`src/rtl/fifo_arb_pkg.sv`:
```
// rtl/fifo_arb_pkg.sv - shared types and helpers for the FIFO burst arbiter
package fifo_arb_pkg;

    // ARB: pick a channel; READ: strobe the FIFO; LATCH: capture read data;
    // SEND: present the word until the downstream accepts it.
    typedef enum logic [1:0] {
        ST_ARB   = 2'd0,
        ST_READ  = 2'd1,
        ST_LATCH = 2'd2,
        ST_SEND  = 2'd3
    } arb_state_t;

    // Index width for n items, never narrower than one bit.
    function automatic int clog2_min1(input int n);
        int w;
        w = 1;
        while ((1 << w) < n) begin
            w = w + 1;
        end
        return w;
    endfunction

endpackage

```
`src/rtl/rr_pick.sv`:
```
// rtl/rr_pick.sv - combinational round-robin pick over an eligibility vector
//   elig_i  : one bit per channel, set when the channel may be granted
//   last_i  : most recently granted channel; search starts at last_i+1
//   found_o : at least one channel is eligible
//   idx_o   : first eligible channel after last_i, wrapping modulo N_CH
module rr_pick
    import fifo_arb_pkg::*;
#(
    parameter int N_CH  = 4,
    parameter int IDX_W = clog2_min1(N_CH)
) (
    input  logic [N_CH-1:0]  elig_i,
    input  logic [IDX_W-1:0] last_i,
    output logic             found_o,
    output logic [IDX_W-1:0] idx_o
);

    int c;

    // Walk the offsets from farthest to nearest so the nearest eligible
    // channel after last_i is the one left in idx_o.
    always_comb begin
        found_o = 1'b0;
        idx_o   = '0;
        c       = 0;
        for (int i = N_CH; i >= 1; i--) begin
            c = (int'(last_i) + i) % N_CH;
            if (elig_i[c[IDX_W-1:0]]) begin
                found_o = 1'b1;
                idx_o   = c[IDX_W-1:0];
            end
        end
    end

endmodule

```
`src/rtl/fifo_burst_arbiter.sv`:
```
// rtl/fifo_burst_arbiter.sv - round-robin burst drain of N_CH FIFOs into one stream
//   i_clk, i_rst     : clock, asynchronous active-high reset
//   i_enable         : arbitration enable, only looked at between bursts
//   i_flush          : allow partial bursts from any non-empty FIFO
//   i_count/i_empty  : per-channel FIFO fill level and empty flag
//   i_rdata          : per-channel registered FIFO read data (1-cycle latency)
//   o_read           : one-hot FIFO read strobes
//   o_data/o_chan    : output word and its source channel
//   o_first/o_last   : burst boundary markers
//   o_valid/i_ready  : output handshake
//   o_busy           : a burst is in progress
module fifo_burst_arbiter
    import fifo_arb_pkg::*;
#(
    parameter  int N_CH       = 4,
    parameter  int FIFO_WIDTH = 8,
    parameter  int FIFO_DEPTH = 64,
    parameter  int BURST_LEN  = 16,
    localparam int CNT_W      = $clog2(FIFO_DEPTH) + 1,
    localparam int CH_W       = clog2_min1(N_CH)
) (
    input  logic                       i_clk,
    input  logic                       i_rst,
    input  logic                       i_enable,
    input  logic                       i_flush,
    input  logic [N_CH*CNT_W-1:0]      i_count,
    input  logic [N_CH-1:0]            i_empty,
    input  logic [N_CH*FIFO_WIDTH-1:0] i_rdata,
    output logic [N_CH-1:0]            o_read,
    output logic [FIFO_WIDTH-1:0]      o_data,
    output logic [CH_W-1:0]            o_chan,
    output logic                       o_first,
    output logic                       o_last,
    output logic                       o_valid,
    input  logic                       i_ready,
    output logic                       o_busy
);

    arb_state_t            state_q, state_d;
    logic [CH_W-1:0]       chan_q;
    logic [CH_W-1:0]       last_grant_q;
    logic [CNT_W-1:0]      remaining_q;
    logic                  first_flag_q;
    logic [FIFO_WIDTH-1:0] data_q;
    logic                  valid_q;
    logic                  first_q;
    logic                  last_q;

    logic [N_CH-1:0]       elig;
    logic                  pick_found;
    logic [CH_W-1:0]       pick_idx;
    logic [CNT_W-1:0]      pick_cnt;
    logic [CNT_W-1:0]      grant_len;
    logic [FIFO_WIDTH-1:0] sel_rdata;
    logic                  grant;
    logic                  handshake;

    always_comb begin
        elig      = '0;
        pick_cnt  = '0;
        sel_rdata = '0;
        for (int k = 0; k < N_CH; k++) begin
            elig[k] = (i_count[k*CNT_W +: CNT_W] >= CNT_W'(BURST_LEN))
                   || (i_flush && !i_empty[k]);
            if (pick_idx == CH_W'(k)) begin
                pick_cnt = i_count[k*CNT_W +: CNT_W];
            end
            if (chan_q == CH_W'(k)) begin
                sel_rdata = i_rdata[k*FIFO_WIDTH +: FIFO_WIDTH];
            end
        end
    end

    rr_pick #(
        .N_CH  (N_CH),
        .IDX_W (CH_W)
    ) u_rr_pick (
        .elig_i  (elig),
        .last_i  (last_grant_q),
        .found_o (pick_found),
        .idx_o   (pick_idx)
    );

    // A flush burst only takes what is already in the FIFO, so the read
    // count never exceeds the contents (the fill level can only grow).
    assign grant_len = (pick_cnt >= CNT_W'(BURST_LEN)) ? CNT_W'(BURST_LEN) : pick_cnt;
    assign grant     = (state_q == ST_ARB) && i_enable && pick_found;
    assign handshake = valid_q && i_ready;

    always_ff @(posedge i_clk or posedge i_rst) begin
        if (i_rst) begin
            state_q <= ST_ARB;
        end else begin
            state_q <= state_d;
        end
    end

    always_comb begin
        state_d = state_q;
        case (state_q)
            ST_ARB:   if (grant) state_d = ST_READ;
            ST_READ:  state_d = ST_LATCH;
            ST_LATCH: state_d = ST_SEND;
            ST_SEND: begin
                if (handshake) begin
                    state_d = (remaining_q == CNT_W'(1)) ? ST_ARB : ST_READ;
                end
            end
            default:  state_d = ST_ARB;
        endcase
    end

    always_comb begin
        o_read = '0;
        if (state_q == ST_READ) begin
            o_read = N_CH'(1) << chan_q;
        end
        o_busy = (state_q != ST_ARB);
    end

    always_ff @(posedge i_clk or posedge i_rst) begin
        if (i_rst) begin
            chan_q       <= '0;
            last_grant_q <= CH_W'(N_CH - 1);
            remaining_q  <= '0;
            first_flag_q <= 1'b0;
            data_q       <= '0;
            valid_q      <= 1'b0;
            first_q      <= 1'b0;
            last_q       <= 1'b0;
        end else begin
            case (state_q)
                ST_ARB: begin
                    if (grant) begin
                        chan_q       <= pick_idx;
                        last_grant_q <= pick_idx;
                        remaining_q  <= grant_len;
                        first_flag_q <= 1'b1;
                    end
                end
                ST_LATCH: begin
                    data_q       <= sel_rdata;
                    valid_q      <= 1'b1;
                    first_q      <= first_flag_q;
                    last_q       <= (remaining_q == CNT_W'(1));
                    first_flag_q <= 1'b0;
                end
                ST_SEND: begin
                    if (handshake) begin
                        valid_q     <= 1'b0;
                        remaining_q <= remaining_q - CNT_W'(1);
                    end
                end
                default: begin
                end
            endcase
        end
    end

    assign o_data  = data_q;
    assign o_chan  = chan_q;
    assign o_first = first_q;
    assign o_last  = last_q;
    assign o_valid = valid_q;

endmodule

```
`config.mk`:
```
export PLATFORM = asap7
export DESIGN_NAME = fifo_burst_arbiter
export DESIGN_NICKNAME = d
export VERILOG_FILES = /design/src/rtl/fifo_arb_pkg.sv /design/src/rtl/rr_pick.sv /design/src/rtl/fifo_burst_arbiter.sv
export SDC_FILE = /design/constraint.sdc
export NUM_CORES = 1
export LEC_CHECK = 0
export ABC_AREA = 1
export BUFFER_PORTS_ARGS = -buffer_cell BUFx2_ASAP7_75t_R
export CAP_MARGIN = 0
export CORE_MARGIN = 1.2
export CORE_UTILIZATION = 53
export CORNER = BC
export CTS_CLUSTER_DIAMETER = 5
export CTS_CLUSTER_SIZE = 12
export DETAILED_ROUTE_END_ITERATION = 10
export HOLD_SLACK_MARGIN = 6.0
export PLACE_DENSITY_LB_ADDON = 0.15
export RECOVER_POWER = 100
export SLEW_MARGIN = 10
export SYNTH_ARGS = -nofsm -noshare
export SYNTH_HDL_FRONTEND = slang
export SYNTH_HIERARCHICAL = 1
export SYNTH_MINIMUM_KEEP_SIZE = 0
export SYNTH_SLANG_ARGS = --single-unit
```
`constraint.sdc`:
```
# times in ps, capacitances in fF
create_clock -name i_clk -period 390 [get_ports i_clk]
set_clock_uncertainty 20 [all_clocks]
set_input_delay 117 -clock i_clk [delete_from_list [all_inputs] [get_ports i_clk]]
set_output_delay 117 -clock i_clk [all_outputs]
set_load 5 [all_outputs]
```
==> results of run 1 <==
worst max-delay path, stage by stage:
cell                 delay (ps)
BUFx2_ASAP7_75t_R            11
OR3x1_ASAP7_75t_R            23
AO21x1_ASAP7_75t_R           20
INVx1_ASAP7_75t_R            12
NAND2x1_ASAP7_75t_R           8
NAND2x1_ASAP7_75t_R          16
NOR2x1_ASAP7_75t_R           14
NOR2x1_ASAP7_75t_R           11
OAI21x1_ASAP7_75t_R           9
NAND2x1_ASAP7_75t_R           9
NAND2x1_ASAP7_75t_R          25
NOR2x2_ASAP7_75t_R           14
OAI21x1_ASAP7_75t_R          10
NAND2x1_ASAP7_75t_R          11
OAI21x1_ASAP7_75t_R          19
AND2x2_ASAP7_75t_R           23
OAI21x1_ASAP7_75t_R           9
cell usage after synthesis, types with 2 or more instances:
| library cell | instances |
|---|---|
| OAI21x1_ASAP7_75t_R | 15 |
| OA21x2_ASAP7_75t_R | 14 |
| OR2x2_ASAP7_75t_R | 2 |
| NOR2x1_ASAP7_75t_R | 34 |
| INVx2_ASAP7_75t_R | 3 |
| AND2x2_ASAP7_75t_R | 9 |
| AO21x1_ASAP7_75t_R | 20 |
| BUFx3_ASAP7_75t_R | 2 |
| NAND3x1_ASAP7_75t_R | 5 |
| AO22x1_ASAP7_75t_R | 6 |
| AOI22x1_ASAP7_75t_R | 11 |
| INVx1_ASAP7_75t_R | 44 |
| AND2x4_ASAP7_75t_R | 5 |
| DFFASRHQNx1_ASAP7_75t_R | 25 |
| NOR2x2_ASAP7_75t_R | 7 |
| BUFx6f_ASAP7_75t_R | 2 |
| NAND2x1_ASAP7_75t_R | 35 |
| BUFx2_ASAP7_75t_R | 2 |
| AND3x1_ASAP7_75t_R | 6 |
| BUFx12f_ASAP7_75t_R | 2 |
| AOI21x1_ASAP7_75t_R | 21 |
cell type report:
type | instances | share of cell area, %
tie | 25 | 2.51
inverter | 48 | 4.95
clock buffer | 4 | 0.669
sequential | 25 | 21.8
multi-input combinational | 199 | 47.9
tap | 58 | 3.88
timing repair buffer | 105 | 18.3
worst min path at each step:
stage | from | endpoint | slack [ps] | cells after the start
3_5_place_dp | o_data[1]$_DFFE_PP0P_ | o_data[1]$_DFFE_PP0P_ | 19 | 1
4_1_cts | o_data[2]$_DFFE_PP0P_ | o_data[2]$_DFFE_PP0P_ | 20 | 1
3_3_place_gp | o_data[1]$_DFFE_PP0P_ | o_data[1]$_DFFE_PP0P_ | 19 | 1
2_1_floorplan | o_data[1]$_DFFE_PP0P_ | o_data[1]$_DFFE_PP0P_ | 18 | 1
6_report | o_data[2]$_DFFE_PP0P_ | o_data[2]$_DFFE_PP0P_ | 20 | 1
5_1_grt | o_data[2]$_DFFE_PP0P_ | o_data[2]$_DFFE_PP0P_ | 21 | 1
routing by layer:
metal  share of wire [%]  wire length, um
M2                    36              253
M3                    47              333
M4                   8.5               60
M5                   8.0               56
M6                     0                0
M7                     0                0
where the power goes:
part           switching (W)   total, W  internal [W]
sequential         0.0000236   0.000131      0.000108
combinational       0.000110   0.000207     0.0000972
clock              0.0000289  0.0000427     0.0000138
total               0.000162   0.000381      0.000219
cell families (layout without fill, tap and decap cells):
logic type	Yosys count	count (layout)
xor gates and xnor gates	2	2
other	1	25
DFF	25	25
buffers and inverters	56	157
AOI/OAI and AO/OA	88	88
and+or+nand+nor	109	109
through the flow:
stage / cell area (um^2) / cells
after floorplan: 35.0 / 305
after detailed placement: 43.6 / 460
after CTS: 43.8 / 464
after global routing: 43.6 / 464
final: 43.6 / 464
after global placement: 43.6 / 460
sequential cells by signal, indices dropped and copies added (netlist names):
name / cells
state_q: 2
first_flag_q: 1
o_chan: 2
o_last: 1
remaining_q: 7
o_valid: 1
o_first: 1
last_grant_q: 2
o_data: 8
==> impl_metrics.ini, run 1 <==
[outcome]
outcome = complete, no violations

[run]
maxCapViolCount = 0

[cts]
ctsHtreeMaxLevel = 1
clk_latency_ps = 38
clk_transition_reported_paths_ps = 30
cts-root-to-sink-buffers = 2
cts_root_buf = BUFx2_ASAP7_75t_R
post_cts.repair.setup_buffers = 0
cts-hold-fix-buffers = 0
tritoncts.num_buffers = 3
post_cts_resize_count = 0
clock_sink_count = 25
tritoncts = done

[placement]
dpl_worst_slack_ps = -9.75
port-buffer-count = 86
gpl.final_weighted_congestion = 0.534
post-dp-hpwl_um = 620

[timing]
tightest_slew_ps = 104
setup_viol_count_final = 0
fin_crit_sh_pct = 92.0
grt_setup_unrepaired = false
final.hold.worst_slack_ps = 19.6
fin_crit_ps = 359
postLayoutSetupSlackWorst_ps = 31.0
slew_viol_final = 0
timing.setup.tns_ps = 0
worst_slew_margin_rel_pct = 67.6
hold_viol_final = 0
fmax_ghz = 2.79

[route]
route.detailed.drc = 0
antenna_violating_nets_remaining = 0
drt_iter0_drc = 46
avgViaCountPerCell = 5.86
total_length_of_routed_wires_um = 704
detailed_routing_iteration_count_for_the_pre_antenna_repair_pass = 2
wire_per_inst_um = 1.52
vias = 2718

[worst_setup_path]
critPathMaxFanout = 6
timing.critical_path.from = i_count[25]
rrSetupSlack_ps = 73
cp-start-kind = input port
worst-endpoint-arrival_ps = 364
timing.critical_path.to = remaining_q[4]$_DFFE_PP0P_
r2r.worst_path.cells = 14
type_of_the_worst_setup_path = input port to flip-flop
crit-reg2reg-launch = last_grant_q[0]$_DFFE_PP1P_
worst-endpoint-required_ps = 395
rr_endpoint = remaining_q[4]$_DFFE_PP0P_
worstSetupEndpointType = flip-flop

[logic_synthesis]
synthAdderAreaFrac_pct = 0
yosysSeqAreaShare_pct = 27.9
synth.top_cell.area_share_pct = 27.9
post_synth.cell_area_avg_um2 = 0.121
synthesized_flop_and_latch_total = 25
synth_simple_gate_area_share_pct = 32.0
synth_top_cell_by_area = DFFASRHQNx1_ASAP7_75t_R
main_combinational_cell_family_by_area_after_synthesis = simple AND/OR/NAND/NOR gates
post_synth_inst_count = 281
number_of_distinct_standard_cells_referenced_by_the_synthesized_netlist = 32
synth_warn = 33
synth.area.top_cells = DFFASRHQNx1_ASAP7_75t_R, NAND2x1_ASAP7_75t_R, NOR2x1_ASAP7_75t_R
synthXorXnorAreaFrac_pct = 0.945
synth_compound_gate_area_share_pct = 29.2
synth-async-reset-ratio_pct = 100
synthesis.area_um2 = 34.0
synth-main-ff-cell = DFFASRHQNx1_ASAP7_75t_R

[pwr]
ir_worst_vdd_uv = 1930
finalPower_w = 0.000381
leakagePower_nw = 25.2
pwr_density_cell_nw_per_um2 = 8750

[global_routing]
grt.overflow.total = 0
grt_util_m2_pct = 16.5
largest_net_degree_at_the_start_of_global_routing = 17
grt_pass1_vias = 2719
layer_with_the_highest_usage = M3
use_m3_pct = 16.6
grt_usage_pct = 8.17
global_route.usage.m4_pct = 2.50
first_pass_grt_wire_length_um = 1180

[floorplanning]
floorplan.io_pins = 87
initial_util_pct = 54.6
vertical_die_dimension_um = 10.4
floorplan.die_area_um2 = 108
std_cell_rows = 29
placeableCoreArea_um2 = 62.2
die_x_um = 10.4

[finish]
design.final.nets = 476
seq_area_um2 = 9.48
leading_cell_type_in_the_layout_fill_and_taps_excluded = BUFx2_ASAP7_75t_R
layout_common_cells = BUFx2_ASAP7_75t_R, INVx1_ASAP7_75t_R, NOR2x1_ASAP7_75t_R, NAND2x1_ASAP7_75t_R
multi_input_gate_area_in_the_final_layout_um2 = 20.9
antenna_cells_inserted = 0
flow.area_growth_from_synthesis_pct = 28.3
finish.utilization_pct = 70.1
post_route_cells_drive_above_1_share_pct = 36.7
filler_cell_count = 356

[worst_hold_path]
timing.hold.worst.class = flip-flop to flip-flop
Note: power is estimated with default switching activity, not from simulation.
==> run 2, diff against run 1 <==
--- a/config.mk
+++ b/config.mk
@@ -8,8 +8,10 @@
 export ABC_AREA = 1
 export BUFFER_PORTS_ARGS = -buffer_cell BUFx2_ASAP7_75t_R
 export CAP_MARGIN = 0
+export CELL_PAD_IN_SITES_DETAIL_PLACEMENT = 1
+export CELL_PAD_IN_SITES_GLOBAL_PLACEMENT = 1
 export CORE_MARGIN = 1.2
-export CORE_UTILIZATION = 53
+export CORE_UTILIZATION = 40
 export CORNER = BC
 export CTS_CLUSTER_DIAMETER = 5
 export CTS_CLUSTER_SIZE = 12
==> run 2 against run 1 <==
Effect of this change:
- routed wire length rose by 12%
- via count fell by 0.11%
- hold slack improved by 0.070 ps
- non-clock buffer count fell by 4
- clock power rose by 2%
- power fell by 0.30%
- critical path depth did not move
- sequential cell count did not move
- critical endpoint is now remaining_q[3]$_DFFE_PP0P_
==> impl_metrics.ini, run 2 (synthesis gave the netlist of run 1 again) <==
[worst_setup_path]
critPathMaxFanout = 6
worstSetupEndpointType = flip-flop
slowest_delay_ps = 25
worst-endpoint-required_ps = 394
type_of_the_worst_setup_path = input port to flip-flop
critical_path_buf_inv_count = 4
critical-path-top-delay-family = simple AND/OR/NAND/NOR gates
crit_chain = BUFx2 > OR3x1 > AO21x1 > INVx1 > NAND2x1 > NAND2x1 > NOR2x1 > NOR2x1 > OAI21x1 > NAND2x1 > NAND2x1 > INVx1 > AOI21x1 > OAI21x1 > BUFx2 > NAND3x1 > AOI21x1
worst-endpoint-arrival_ps = 367
crit_path_top_delay_cell = NAND2x1_ASAP7_75t_R
worst_path_most_repeated_cell = NAND2x1_ASAP7_75t_R
cp-start-kind = input port

[run]
maxCapViolCount = 0

[route]
m3_wirelength_um = 375
total_length_of_routed_wires_um = 788
route.detailed.drc = 0
detail_route.wirelength.m2_um = 284
wire_per_inst_um = 1.68
drt_iter0_drc = 11
detailed_routing_iteration_count_for_the_pre_antenna_repair_pass = 4
antenna_violating_nets_remaining = 0
routed-wl-m4_um = 64
vias = 2715
avgViaCountPerCell = 5.80

[finish]
post_route_cells_drive_above_1_share_pct = 36.1
seq_area_um2 = 9.48
finish.utilization_pct = 53.4
filler_cell_count = 638
layout_common_cells = BUFx2_ASAP7_75t_R, INVx1_ASAP7_75t_R, NOR2x1_ASAP7_75t_R, NAND2x1_ASAP7_75t_R
antenna_cells_inserted = 0
largest_reg_flops = 8
design.final.nets = 472
postLayoutCellArea_um2 = 43.4
leading_cell_type_in_the_layout_fill_and_taps_excluded = BUFx2_ASAP7_75t_R
flow.area_growth_from_synthesis_pct = 27.9
instances_no_fill = 468
multi_input_gate_area_in_the_final_layout_um2 = 20.9

[floorplanning]
die_x_um = 11.6
vertical_die_dimension_um = 11.6
placeableCoreArea_um2 = 81.3
std_cell_rows = 33
floorplan.io_pins = 87
initial_util_pct = 41.8
floorplan.die_area_um2 = 135

[global_routing]
grt.overflow.total = 0
grt_pass1_vias = 2886
first_pass_grt_wire_length_um = 1300
grt_usage_pct = 7.26
largest_net_degree_at_the_start_of_global_routing = 17

[timing]
fmax_ghz = 2.76
setup_viol_count_final = 0
fin_crit_sh_pct = 93.0
tightest_slew_ps = 108
grt_setup_unrepaired = false
fin_crit_ps = 363
slew_viol_final = 0
timing.setup.tns_ps = 0
hold_viol_final = 0
worst_slew_margin_rel_pct = 66.3

[pwr]
ir_worst_vdd_uv = 1750
clock_power_share_pct = 11.5
intPower_w = 0.000218
leakagePower_nw = 24.7
pwr_density_cell_nw_per_um2 = 8750
total_switching_power_w = 0.000162
share_seq_of_total_power_pct = 34.4
combPwrFrac_pct = 54.1
switching_share_pct = 42.7

[placement]
port-buffer-count = 86
place_inst = 464
post-dp-hpwl_um = 694
placed_area_um2 = 43.4
gpl.final_weighted_congestion = 0.531

[cts]
ctsHtreeMaxLevel = 1
tritoncts.num_buffers = 3
cts_root_buf = BUFx2_ASAP7_75t_R
cts-hold-fix-buffers = 0
cts-root-to-sink-buffers = 2
clock_sink_count = 25
clk_latency_ps = 37
clk_transition_reported_paths_ps = 32
tritoncts = done
post_cts.repair.setup_buffers = 0
post_cts_resize_count = 0

[worst_hold_path]
timing.hold.worst.class = flip-flop to flip-flop

[outcome]
outcome = complete, no violations
==> run 2: changes by cell type in the layout (fill, tap and decap cells not counted), sizes merged <==
| cell | delta |
|---|---|
| BUF | -4 |
==> run 2: path summary, 6_finish.rpt <==
path                       slack [ps]  cells after the start                         end                   startpoint
setup reg to reg                   72                     16  remaining_q[3]$_DFFE_PP0P_  last_grant_q[0]$_DFFE_PP1P_
hold / removal                     20                      1       o_data[4]$_DFFE_PP0P_        o_data[4]$_DFFE_PP0P_
max in group asynchronous         209                      3  remaining_q[4]$_DFFE_PP0P_                        i_rst
min in group asynchronous          78                      2       o_data[1]$_DFFE_PP0P_                        i_rst
hold reg to reg                    20                      1       o_data[4]$_DFFE_PP0P_        o_data[4]$_DFFE_PP0P_
setup / recovery                   27                     17  remaining_q[3]$_DFFE_PP0P_                  i_count[25]
==> run 2: cell type report <==
cell class              count  area share (%)
multi-input cells         199            48.1
flip-flops and latches     25            21.8
repair buffers            101            17.5
inverters                  48            4.97
well taps                  66            4.43
tie cells                  25            2.52
clock buffers               4           0.672
==> run 2: worst reg2reg max path: stages (launching register included) <==
cell and delay (ps):
DFFASRHQNx1_ASAP7_75t_R 44, INVx1_ASAP7_75t_R 21, BUFx3_ASAP7_75t_R 28, AND2x2_ASAP7_75t_R 19
NOR2x1_ASAP7_75t_R 14, NOR2x1_ASAP7_75t_R 15, NOR2x1_ASAP7_75t_R 11, OAI21x1_ASAP7_75t_R 10
NAND2x1_ASAP7_75t_R 8, NAND2x1_ASAP7_75t_R 30, NOR2x2_ASAP7_75t_R 19, OAI21x1_ASAP7_75t_R 9
NAND2x1_ASAP7_75t_R 8, OAI21x1_ASAP7_75t_R 12, BUFx2_ASAP7_75t_R 21, NAND3x1_ASAP7_75t_R 9
AOI21x1_ASAP7_75t_R 10
==> run 2: metrics by stage <==
| stage | setup slack [ps] | total power (W) | hold WS, ps |
|---|---|---|---|
| CTS | 29.3 | 0.000384 | 19.9 |
| floorplan | 3.89 | 0.000294 | 17.9 |
| detailed placement | -9.90 | 0.000341 | 19.4 |
| global route | 11.9 | 0.000396 | 20.8 |
| global placement | -4.10 | 0.000338 | 19.3 |
| finish | 27.3 | 0.000380 | 19.7 |
==> run 2: power groups by stage <==
stage          registers (W)  clock network (W)  logic (W)
4_1_cts             0.000131          0.0000446   0.000208
2_1_floorplan       0.000131                  0   0.000163
6_report            0.000131          0.0000437   0.000206
3_5_place_dp        0.000134                  0   0.000208
3_3_place_gp        0.000133                  0   0.000205
5_1_grt             0.000133          0.0000464   0.000217
==> run 2: per-layer routing <==
| metal | vias up | global-route usage, % | share of wire, % |
|---|---|---|---|
| M2 | 1416 | 14.4 | 36 |
| M4 | 51 | 2.24 | 8.1 |
| M7 | - | 0 | 0 |
| M5 | 0 | 3.43 | 8.1 |
| M3 | 122 | 15.3 | 48 |
| M1 | 1126 | - | - |
| M6 | 0 | 0 | 0 |
